$ cat src/rtl/audiodac_sample_reader.sv
// Read-side master of the 16b sample interface: strobes the source once per OSR clocks and
// streams samples to the modulator. Define AUDIODAC_READER_INTERP_EN for linear interpolation.
module audiodac_sample_reader #(
    parameter int unsigned DATA_W = 16,
    parameter int unsigned FRAC_W = 8
) (
    input  logic              clk_i,
    input  logic              rst_n_i,
    input  logic              en_i,
    input  logic [1:0]        osr_i,
    output logic              data_rd_o,
    input  logic [DATA_W-1:0] data_i,
    output logic [DATA_W-1:0] data_o,
    output logic              smp_tick_o
);

    logic [7:0] cnt_q, cnt_d;
    logic       rd_q, rd_d;
    logic       capture;

    function automatic logic [7:0] osr_last(input logic [1:0] sel);
        logic [7:0] v;
        case (sel)
            2'd0:    v = 8'd31;
            2'd1:    v = 8'd63;
            2'd2:    v = 8'd127;
            default: v = 8'd255;
        endcase
        return v;
    endfunction

    always_comb begin
        cnt_d = cnt_q;
        rd_d  = 1'b0;
        if (!en_i) begin
            cnt_d = '0;
        end else if (cnt_q == 8'd0) begin
            rd_d  = 1'b1;
            cnt_d = osr_last(osr_i);
        end else begin
            cnt_d = cnt_q - 8'd1;
        end
    end

    // A strobe that coincides with en_i low is discarded: the clear takes priority.
    assign capture    = rd_q & en_i;
    assign data_rd_o  = rd_q;
    assign smp_tick_o = rd_q;

    always_ff @(posedge clk_i or negedge rst_n_i) begin
        if (!rst_n_i) begin
            cnt_q <= '0;
            rd_q  <= 1'b0;
        end else begin
            cnt_q <= cnt_d;
            rd_q  <= rd_d;
        end
    end

`ifdef AUDIODAC_READER_INTERP_EN
    localparam int unsigned AccW = DATA_W + 1 + FRAC_W;

    logic        [1:0]        osr_q, osr_d;
    logic        [DATA_W-1:0] prev_q, prev_d;
    logic signed [AccW-1:0]   acc_q, acc_d;
    logic signed [AccW-1:0]   step_q, step_d;
    logic signed [DATA_W:0]   delta;
    logic        [4:0]        shamt;

    always_comb begin
        delta  = $signed({data_i[DATA_W-1], data_i}) - $signed({prev_q[DATA_W-1], prev_q});
        // step = delta * 2^FRAC_W / OSR, exact because OSR is a power of two <= 2^FRAC_W
        shamt  = 5'(FRAC_W - 5) - {3'b000, osr_q};
        osr_d  = rd_d ? osr_i : osr_q;
        prev_d = prev_q;
        acc_d  = acc_q + step_q;
        step_d = step_q;
        if (!en_i) begin
            prev_d = '0;
            acc_d  = '0;
            step_d = '0;
        end else if (capture) begin
            prev_d = data_i;
            acc_d  = {prev_q[DATA_W-1], prev_q, {FRAC_W{1'b0}}};
            step_d = {{(AccW-DATA_W-1){delta[DATA_W]}}, delta} <<< shamt;
        end
    end

    always_ff @(posedge clk_i or negedge rst_n_i) begin
        if (!rst_n_i) begin
            osr_q  <= '0;
            prev_q <= '0;
            acc_q  <= '0;
            step_q <= '0;
        end else begin
            osr_q  <= osr_d;
            prev_q <= prev_d;
            acc_q  <= acc_d;
            step_q <= step_d;
        end
    end

    assign data_o = acc_q[FRAC_W +: DATA_W];
`else
    logic [DATA_W-1:0] data_q, data_d;

    always_comb begin
        data_d = data_q;
        if (!en_i) begin
            data_d = '0;
        end else if (capture) begin
            data_d = data_i;
        end
    end

    always_ff @(posedge clk_i or negedge rst_n_i) begin
        if (!rst_n_i) begin
            data_q <= '0;
        end else begin
            data_q <= data_d;
        end
    end

    assign data_o = data_q;
`endif

endmodule

$ cat config.mk
export PLATFORM = asap7
export DESIGN_NAME = audiodac_sample_reader
export DESIGN_NICKNAME = d
export VERILOG_FILES = /design/src/rtl/audiodac_sample_reader.sv
export SDC_FILE = /design/constraint.sdc
export NUM_CORES = 1
export LEC_CHECK = 0
export BUFFER_PORTS_ARGS = -buffer_cell BUFx2_ASAP7_75t_R
export CAP_MARGIN = 10
export CORE_UTILIZATION = 23
export CORNER = TC
export DETAILED_ROUTE_END_ITERATION = 16
export HOLD_SLACK_MARGIN = 3.0
export PLACE_DENSITY_LB_ADDON = 0.3
export REMOVE_ABC_BUFFERS = 1
export SYNTH_ARGS = -nofsm -noshare
export SYNTH_HDL_FRONTEND = slang
export SYNTH_SLANG_ARGS = --single-unit
$ cat constraint.sdc
# times in ps, capacitances in fF
create_clock -name clk_i -period 190 [get_ports clk_i]
set_clock_uncertainty 5 [all_clocks]
set_input_delay 38 -clock clk_i [delete_from_list [all_inputs] [get_ports clk_i]]
set_output_delay 38 -clock clk_i [all_outputs]
set_load 2 [all_outputs]
==> flow_metrics.py, run 1 <==
metrics = {
    "pwr": {
        "leakagePower_nw": 22.7,
        "vdd_drop_max_mv": 3.88,
        "power.density_mw_per_mm2": 13100,
        "power.total_mw": 0.341,
    },
    "synthesis": {
        "synth_cells": 120,
        "synth_top_cell_area_share_pct": 53.1,
        "yosysUniqueCellTypes": 23,
        "ys_seq_elements": 25,
        "synth_area_leaders": "DFFASRHQNx1 (53%), AND2x2 (14%), OA21x2 (9.2%)",
        "synth_top_area_cell": "DFFASRHQNx1",
        "avgSynthCellArea_um2": 0.149,
        "ys_warn_count": 1,
        "synth_area_um2": 17.8,
        "yosysSeqAreaShare_pct": 53.1,
    },
    "finish": {
        "drive_gt1_share_pct": 59.1,
        "stdcell_count": 267,
        "nNetsFinal": 225,
        "final_cell_mix": "BUFx3 (33), AND2x2 (28), BUFx2 (25), DFFASRHQNx1 (25), TIEHIx1 (25)",
        "n_fill_cell": 384,
        "fin_util_pct": 34.6,
        "fin_area_um2": 26.1,
        "area_growth_pct": 46.5,
        "final_common_cell": "BUFx3",
        "diodes": 0,
    },
    "global_route": {
        "grt_pass1_wl_um": 604,
        "grt_use_total_pct": 4.16,
        "grt_pass1_vias": 1365,
        "overflow": 0,
        "grt_start_max_net_pins": 26,
    },
    "timing": {
        "rsz0062_at_grt": "yes",
        "worst_pin_slew_ps": 112,
        "fmax_mhz": 4670,
        "fin_tns_setup_ps": -167,
        "fin_crit_sh_pct": 113,
        "min_period_ps": 214,
        "max_slew_margin_pct": 65.0,
        "final_max_slew_viol_count": 0,
        "holdWs_ps": 8.75,
        "setup_viol_count_final": 28,
        "fin_ws_ps": -23.9,
        "hold_violations": 0,
    },
    "placed_design": {
        "pre_cts_ws_ps": -5.64,
        "dp_hpwl_um": 260,
        "placed_area_um2": 24.1,
        "io_buffers": 38,
        "dp.cells": 250,
        "gp_congestion": 0.506,
    },
    "run_status": {
        "violations": "setup timing",
        "status": "finished with violations",
    },
    "clock_tree": {
        "clk_latency_ps": 50,
        "cts.path.max_buffers": 2,
        "htreeDepth": 1,
        "cts_made_buffers": 3,
        "cts.sinks": 25,
        "clk_pin_slew_ps": 42,
        "cts_tree": "built",
        "cts-root-buf": "BUFx2",
    },
    "floorplanning": {
        "rows": 32,
        "ios": 39,
        "die_x_um": 10.8,
        "coreArea_um2": 75.6,
        "initial_core_util_pct": 23.6,
        "die_area_um2": 117,
        "dieHeight_um": 10.8,
    },
    "detailed_routing": {
        "drc_errors": 0,
        "antenna_left": 0,
        "drt_iter0_drc": 10,
        "vias": 1298,
        "routedWlPerCell_um": 1.37,
        "via_per_inst": 4.86,
        "firstDrtPassIters": 3,
        "wirelength_um": 366,
    },
    "worst_setup_path": {
        "critPathMaxFanout": 4,
        "path_class": "reg2out",
        "required_ps": 147,
        "crit_arrival_ps": 171,
        "end_kind": "output port",
        "startpoint_type": "register",
    },
    "job": {
        "drv_cap": 0,
    },
    "min_path": {
        "hp-class": "in2async",
    },
}
[critical path, cell delays in order (launching register included)]
cell         delay [ps]
DFFASRHQNx1          68
INVx1                16
BUFx6f               20
BUFx6f               17
[report_power, final]
part / leakage [nW] / internal, mW / switching [mW]
combinational: 18.5 / 0.0747 / 0.0551
clock: 0.512 / 0.0384 / 0.0469
sequential: 3.70 / 0.118 / 0.00816
[registers in the layout (all words and copies together), names as in the netlist]
register / cells
cnt_q: 8
data_rd_o: 1
data_o: 16
[cell families (layout without fill, tap and decap cells)]
| kind of cell | count (synthesis) | count (layout) | share of synthesized area, % |
|---|---|---|---|
| flip-flops | 25 | 25 | 53.1 |
| other | 1 | 25 | 0.245 |
| AND/OR/NAND/NOR | 43 | 43 | 23.5 |
| XOR/XNOR | 1 | 1 | 0.899 |
| AO/OA/AOI/OAI | 25 | 25 | 15.2 |
| buffers and inverters | 25 | 84 | 7.03 |
[what timing repair did]
item / CTS / global route
resized for setup: 22 / 3
setup endpoints to repair: 21 / 30
setup buffers: 6 / 5
cloned: 0 / 0
endpoints found under the hold margin: 26 / 0
hold buffers: 2 / 0
pin swaps: 2 / 1
[routing by layer]
layer  global-route usage (%)  wire length, um  vias to the layer above
M7                          0                0                        -
M6                          0                0                        0
M5                       1.37               16                        0
M4                       1.71               26                       20
M3                       8.32              172                       58
M2                       8.93              151                      698
M1                          -                -                      522
[synth_stat cells]
master / count
DFFASRHQNx1: 25
NOR2x1: 3
AND4x2: 2
OA211x2: 4
BUFx2: 4
AND5x2: 1
INVx1: 20
AND5x1: 1
BUFx3: 1
AND3x1: 1
AOI211x1: 1
AO21x1: 1
AND2x2: 28
OA21x2: 16
NAND2x1: 1
AOI21x1: 1
AO32x1: 2
OR4x1: 1
AND2x4: 1
XNOR2x2: 1
NAND3x1: 1
TIEHIx1: 1
OR2x2: 3
[area by class of cell]
cell class | instances | area (um2) | share of cell area (%)
Sequential cell | 25 | 9.48 | 36.3
Multi-Input combinational cell | 69 | 7.07 | 27.0
Timing Repair Buffer | 60 | 5.34 | 20.4
Tap cell | 64 | 1.87 | 7.14
Tie cell | 25 | 1.09 | 4.18
Inverter | 20 | 0.875 | 3.35
Clock buffer | 4 | 0.423 | 1.62
[path summary, 6_finish.rpt]
kind / start / end / slack (ps) / cells after the start
worst max-delay path: data_rd_o$_DFF_PN0_ / smp_tick_o / -24 / 3
worst min-delay path: rst_n_i / cnt_q[4]$_DFF_PN0_ / 9 / 2
worst max register to register: data_rd_o$_DFF_PN0_ / data_o[15]$_DFFE_PN0P_ / -12 / 6
worst min register to register: cnt_q[7]$_DFF_PN0_ / data_rd_o$_DFF_PN0_ / 59 / 1
max in group asynchronous: rst_n_i / data_o[1]$_DFFE_PN0P_ / 144 / 2
min in group clk_i: data_i[3] / data_o[3]$_DFFE_PN0P_ / 13 / 3
(Power assumes the default switching activity.)
==> run 2: changes to the inputs <==
- clock period: 190 -> 210 ps (I/O delays scaled with it)
==> run 2 against run 1 <==
Net effect:
- the run still ends with setup timing unresolved
- cell area down 6.6%
- total power is 20% lower
- first-iteration DRC count is 120% higher
- sequential share of layout area rose by 2.6 points
- setup slack gained 15 ps
- via count is 5.2% lower
- critical path type unchanged
- largest cell class unchanged
==> flow_metrics.py, run 2 (synthesis results as in run 1) <==
metrics = {
    "timing": {
        "min_period_ps": 218,
        "hold_violations": 0,
        "fin_tns_setup_ps": -16.8,
        "holdWs_ps": 7.79,
        "final_max_slew_viol_count": 0,
        "fin_crit_sh_pct": 104,
        "fmax_mhz": 4580,
        "setup_viol_count_final": 2,
        "rsz0062_at_grt": "yes",
        "fin_ws_ps": -8.41,
        "max_slew_margin_pct": 65.8,
        "worst_pin_slew_ps": 109,
    },
    "run_status": {
        "status": "finished with violations",
        "violations": "setup timing",
    },
    "placed_design": {
        "placed_area_um2": 23.8,
        "dp_hpwl_um": 256,
        "gp_congestion": 0.513,
        "pre_cts_ws_ps": 9.19,
        "io_buffers": 38,
    },
    "finish": {
        "final_common_cell": "BUFx2",
        "final_cell_mix": "BUFx2 (41), AND2x2 (28), DFFASRHQNx1 (25), TIEHIx1 (25), INVx1 (20)",
        "fin_util_pct": 32.3,
        "area_growth_pct": 36.8,
        "largest_reg_flops": 16,
        "drive_gt1_share_pct": 56.3,
        "nNetsFinal": 212,
        "fin_area_um2": 24.4,
        "diodes": 0,
    },
    "global_route": {
        "m3_usage_pct": 7.37,
        "overflow": 0,
        "top_usage_layer": "M2",
        "grt_pass1_vias": 1224,
        "grt_pass1_wl_um": 542,
        "use_m4_pct": 1.64,
        "grt_start_max_net_pins": 26,
        "m2_usage_pct": 8.19,
        "grt_use_total_pct": 3.78,
    },
    "worst_setup_path": {
        "startpoint_type": "register",
        "rrSetupSlack_ps": 4,
        "worstReg2RegStart": "cnt_q[2]$_DFF_PN0_",
        "worstSetupEndpoint": "data_rd_o",
        "critPathLaunch": "data_rd_o$_DFF_PN0_",
        "path_class": "reg2out",
        "critPathMaxFanout": 3,
        "rr_endpoint": "data_rd_o$_DFF_PN0_",
        "reg2regPathDepth": 3,
        "crit_arrival_ps": 171,
        "end_kind": "output port",
        "required_ps": 163,
    },
    "clock_tree": {
        "htreeDepth": 1,
        "cts.sinks": 25,
        "clk_latency_ps": 49,
        "clk_pin_slew_ps": 41,
        "cts-root-buf": "BUFx2",
        "cts.path.max_buffers": 2,
        "cts_made_buffers": 3,
        "cts_tree": "built",
    },
    "min_path": {
        "hp-start": "en_i",
        "hp-class": "in2reg",
    },
    "floorplanning": {
        "rows": 32,
        "dieHeight_um": 10.8,
        "die_x_um": 10.8,
        "die_area_um2": 117,
        "ios": 39,
        "coreArea_um2": 75.6,
        "initial_core_util_pct": 23.6,
    },
    "detailed_routing": {
        "via_per_inst": 4.84,
        "vias": 1230,
        "drt_iter0_drc": 22,
        "drc_errors": 0,
        "firstDrtPassIters": 2,
        "antenna_left": 0,
        "wirelength_um": 346,
        "routedWlPerCell_um": 1.36,
    },
    "pwr": {
        "power.density_mw_per_mm2": 11200,
        "vdd_drop_max_mv": 2.88,
        "leakagePower_nw": 18.8,
    },
    "job": {
        "drv_cap": 0,
    },
}
==> run 2: per-stage QoR <==
stage | cells | total power, mW
2_1_floorplan | 139 | 0.179
3_3_place_gp | 248 | 0.213
3_5_place_dp | 248 | 0.213
4_1_cts | 254 | 0.276
5_1_grt | 254 | 0.285
6_report | 254 | 0.273
==> run 2: area by class of cell <==
type | count | area (um2)
clock buffers | 4 | 0.292
fillers | 396 | 51.2
inverters | 20 | 0.875
multi-input cells | 69 | 7.07
flip-flops and latches | 25 | 9.48
well taps | 64 | 1.87
tie cells | 25 | 1.09
repair buffers | 47 | 3.75
==> run 2: worst min-delay path by stage <==
stage | depth (start not counted) | slack (ps) | end
2_1_floorplan | 0 | 16 | cnt_q[0]$_DFF_PN0_
3_3_place_gp | 1 | 60 | cnt_q[4]$_DFF_PN0_
3_5_place_dp | 1 | 60 | cnt_q[4]$_DFF_PN0_
4_1_cts | 2 | 6 | data_rd_o$_DFF_PN0_
5_1_grt | 2 | 5 | data_rd_o$_DFF_PN0_
6_report | 2 | 8 | data_rd_o$_DFF_PN0_
==> run 2: what timing repair did <==
action / CTS / global route
hold buffers: 1 / 0
setup endpoints to repair: 2 / 9
endpoints found under the hold margin: 25 / 0
gates resized for setup: 8 / 0
setup buffers: 1 / 0
==> run 2: critical path, cell delays in order, from the launching register on <==
cell	delay (ps)
DFFASRHQNx1	69
INVx1	16
BUFx6f	20
BUFx6f	16
==> run 2: per-layer routing <==
metal	share of wire, %	vias up	routed length, um
M7	0	-	0
M6	0	0	0
M5	5.2	0	18
M4	9.8	20	34
M3	45	62	154
M2	40	652	138
M1	-	496	-
==> run 2: power breakdown <==
part / internal, mW / leakage (nW) / total (mW) / switching, mW
clock: 0.0195 / 0.273 / 0.0601 / 0.0405
combinational: 0.0524 / 14.8 / 0.0971 / 0.0447
sequential: 0.107 / 3.70 / 0.115 / 0.00861
total: 0.179 / 18.8 / 0.273 / 0.0938
==> run 3: changes to the inputs <==
- CORE_ASPECT_RATIO: default -> 0.9
==> run 3 against run 2 <==
Net effect:
- the run still ends with setup timing unresolved
- first-iteration DRC count grew 32%
- combinational power rose by 11%
- core utilization rose by 1.5 points
- global-route usage increased by 0.20 points
- critical path depth is 1 lower
==> flow_metrics.py, run 3 (synthesis results as in run 1) <==
metrics = {
    "run_status": {
        "status": "finished with violations",
        "violations": "setup timing",
    },
    "timing": {
        "hold_violations": 0,
        "fin_tns_setup_ps": -36.5,
        "max_slew_margin_pct": 65.5,
        "rsz0062_at_grt": "yes",
        "final_max_slew_viol_count": 0,
        "fin_ws_ps": -6.47,
        "holdWs_ps": 10.5,
        "fmax_mhz": 4620,
        "min_period_ps": 216,
        "setup_viol_count_final": 10,
        "fin_crit_sh_pct": 103,
        "worst_pin_slew_ps": 111,
    },
    "floorplanning": {
        "coreArea_um2": 74.8,
        "rows": 30,
        "dieHeight_um": 10.4,
        "initial_core_util_pct": 23.9,
        "die_x_um": 11.3,
        "die_area_um2": 117,
        "ios": 39,
    },
    "pwr": {
        "power.density_mw_per_mm2": 11300,
        "vdd_drop_max_mv": 2.58,
        "leakagePower_nw": 20.9,
    },
    "detailed_routing": {
        "via_per_inst": 5.00,
        "routedWlPerCell_um": 1.41,
        "drc_errors": 0,
        "antenna_left": 0,
        "vias": 1264,
        "drt_iter0_drc": 29,
        "wirelength_um": 357,
        "firstDrtPassIters": 3,
    },
    "worst_setup_path": {
        "rr_endpoint": "data_o[3]$_DFFE_PN0P_",
        "end_kind": "output port",
        "path_class": "reg2out",
        "crit_arrival_ps": 169,
        "required_ps": 163,
        "startpoint_type": "register",
        "reg2regPathDepth": 6,
        "worstReg2RegStart": "data_rd_o$_DFF_PN0_",
        "critPathMaxFanout": 6,
        "rrSetupSlack_ps": -5,
    },
    "finish": {
        "n_fill_cell": 387,
        "area_growth_pct": 41.7,
        "final_common_cell": "BUFx2",
        "diodes": 0,
        "nNetsFinal": 215,
        "multi_input_area_um2": 7.54,
        "largest_reg_flops": 16,
        "regArea_um2": 9.48,
        "final_cell_mix": "BUFx2 (41), DFFASRHQNx1 (25), TIEHIx1 (25)",
        "drive_gt1_share_pct": 57.5,
    },
    "global_route": {
        "m3_usage_pct": 7.03,
        "overflow": 0,
        "grt_use_total_pct": 3.97,
        "top_usage_layer": "M2",
        "m2_usage_pct": 8.59,
        "grt_pass1_wl_um": 573,
        "use_m4_pct": 1.75,
        "grt_pass1_vias": 1234,
        "grt_start_max_net_pins": 26,
    },
    "min_path": {
        "hp-class": "in2async",
    },
    "clock_tree": {
        "cts-root-buf": "BUFx2",
        "cts.path.max_buffers": 2,
        "clk_latency_ps": 49,
        "cts.sinks": 25,
        "clk_pin_slew_ps": 42,
        "cts_made_buffers": 3,
        "cts_tree": "built",
        "htreeDepth": 1,
    },
    "placed_design": {
        "gp_congestion": 0.503,
        "io_buffers": 38,
        "dp_hpwl_um": 259,
    },
    "job": {
        "drv_cap": 0,
    },
}
==> run 3: cell count changes in the layout (fill, tap and decap cells not counted), sizes merged <==
cell / delta
BUF: +3
==> run 3: where the power goes <==
part           internal [mW]  total (mW)  leakage (nW)  switching (mW)
Sequential             0.107       0.115          3.70         0.00862
Combinational         0.0600       0.108          17.0          0.0481
Clock                 0.0195      0.0621         0.273          0.0426
==> run 3: worst max-delay path by stage <==
stage / endpoint / startpoint / slack, ps / depth (start not counted)
2_1_floorplan: data_o[10]$_DFFE_PN0P_ / data_rd_o$_DFF_PN0_ / -34 / 3
3_3_place_gp: data_rd_o$_DFF_PN0_ / cnt_q[4]$_DFF_PN0_ / 18 / 3
3_5_place_dp: data_rd_o$_DFF_PN0_ / cnt_q[0]$_DFF_PN0_ / 17 / 3
4_1_cts: data_rd_o / data_rd_o$_DFF_PN0_ / -17 / 3
5_1_grt: smp_tick_o / data_rd_o$_DFF_PN0_ / -18 / 2
6_report: data_rd_o / data_rd_o$_DFF_PN0_ / -6 / 2
==> run 3: cell type report <==
class | count | area share [%]
repair buffers | 50 | 16.8
tie cells | 25 | 4.33
multi-input cells | 69 | 29.8
flip-flops and latches | 25 | 37.5
clock buffers | 4 | 1.15
inverters | 20 | 3.52
well taps | 60 | 6.92
==> run 3: repair_timing <==
action                                 in CTS  in global routing
endpoints found under the hold margin      25                  0
gates resized for setup                     8                 14
setup endpoints to repair                   2                 11
hold buffers                                1                  0
cloned                                      0                  0
setup buffers                               3                  1
pin swaps                                   0                  9
==> run 3: layer usage <==
metal  part of all wire (%)  wire length, um
M5                      6.2               22
M4                       10               36
M7                        0                0
M2                       39              138
M6                        0                0
M3                       45              160
==> run 3: worst max-delay path: stages, from the launching register on <==
cell,delay (ps)
DFFASRHQNx1,72
INVx2,24
BUFx6f,22
==> run 3: metrics by stage <==
step	cells	power [mW]	utilization (%)	area (um2)	setup WS, ps
global route	253	0.298	33.8	25.3	-17.8
CTS	253	0.281	32.9	24.6	-17.3
global placement	245	0.214	31.8	23.8	18.0
finish	253	0.286	33.8	25.3	-6.47
detailed placement	245	0.214	31.8	23.8	16.8
floorplan	139	0.179	-	18.5	-34.1
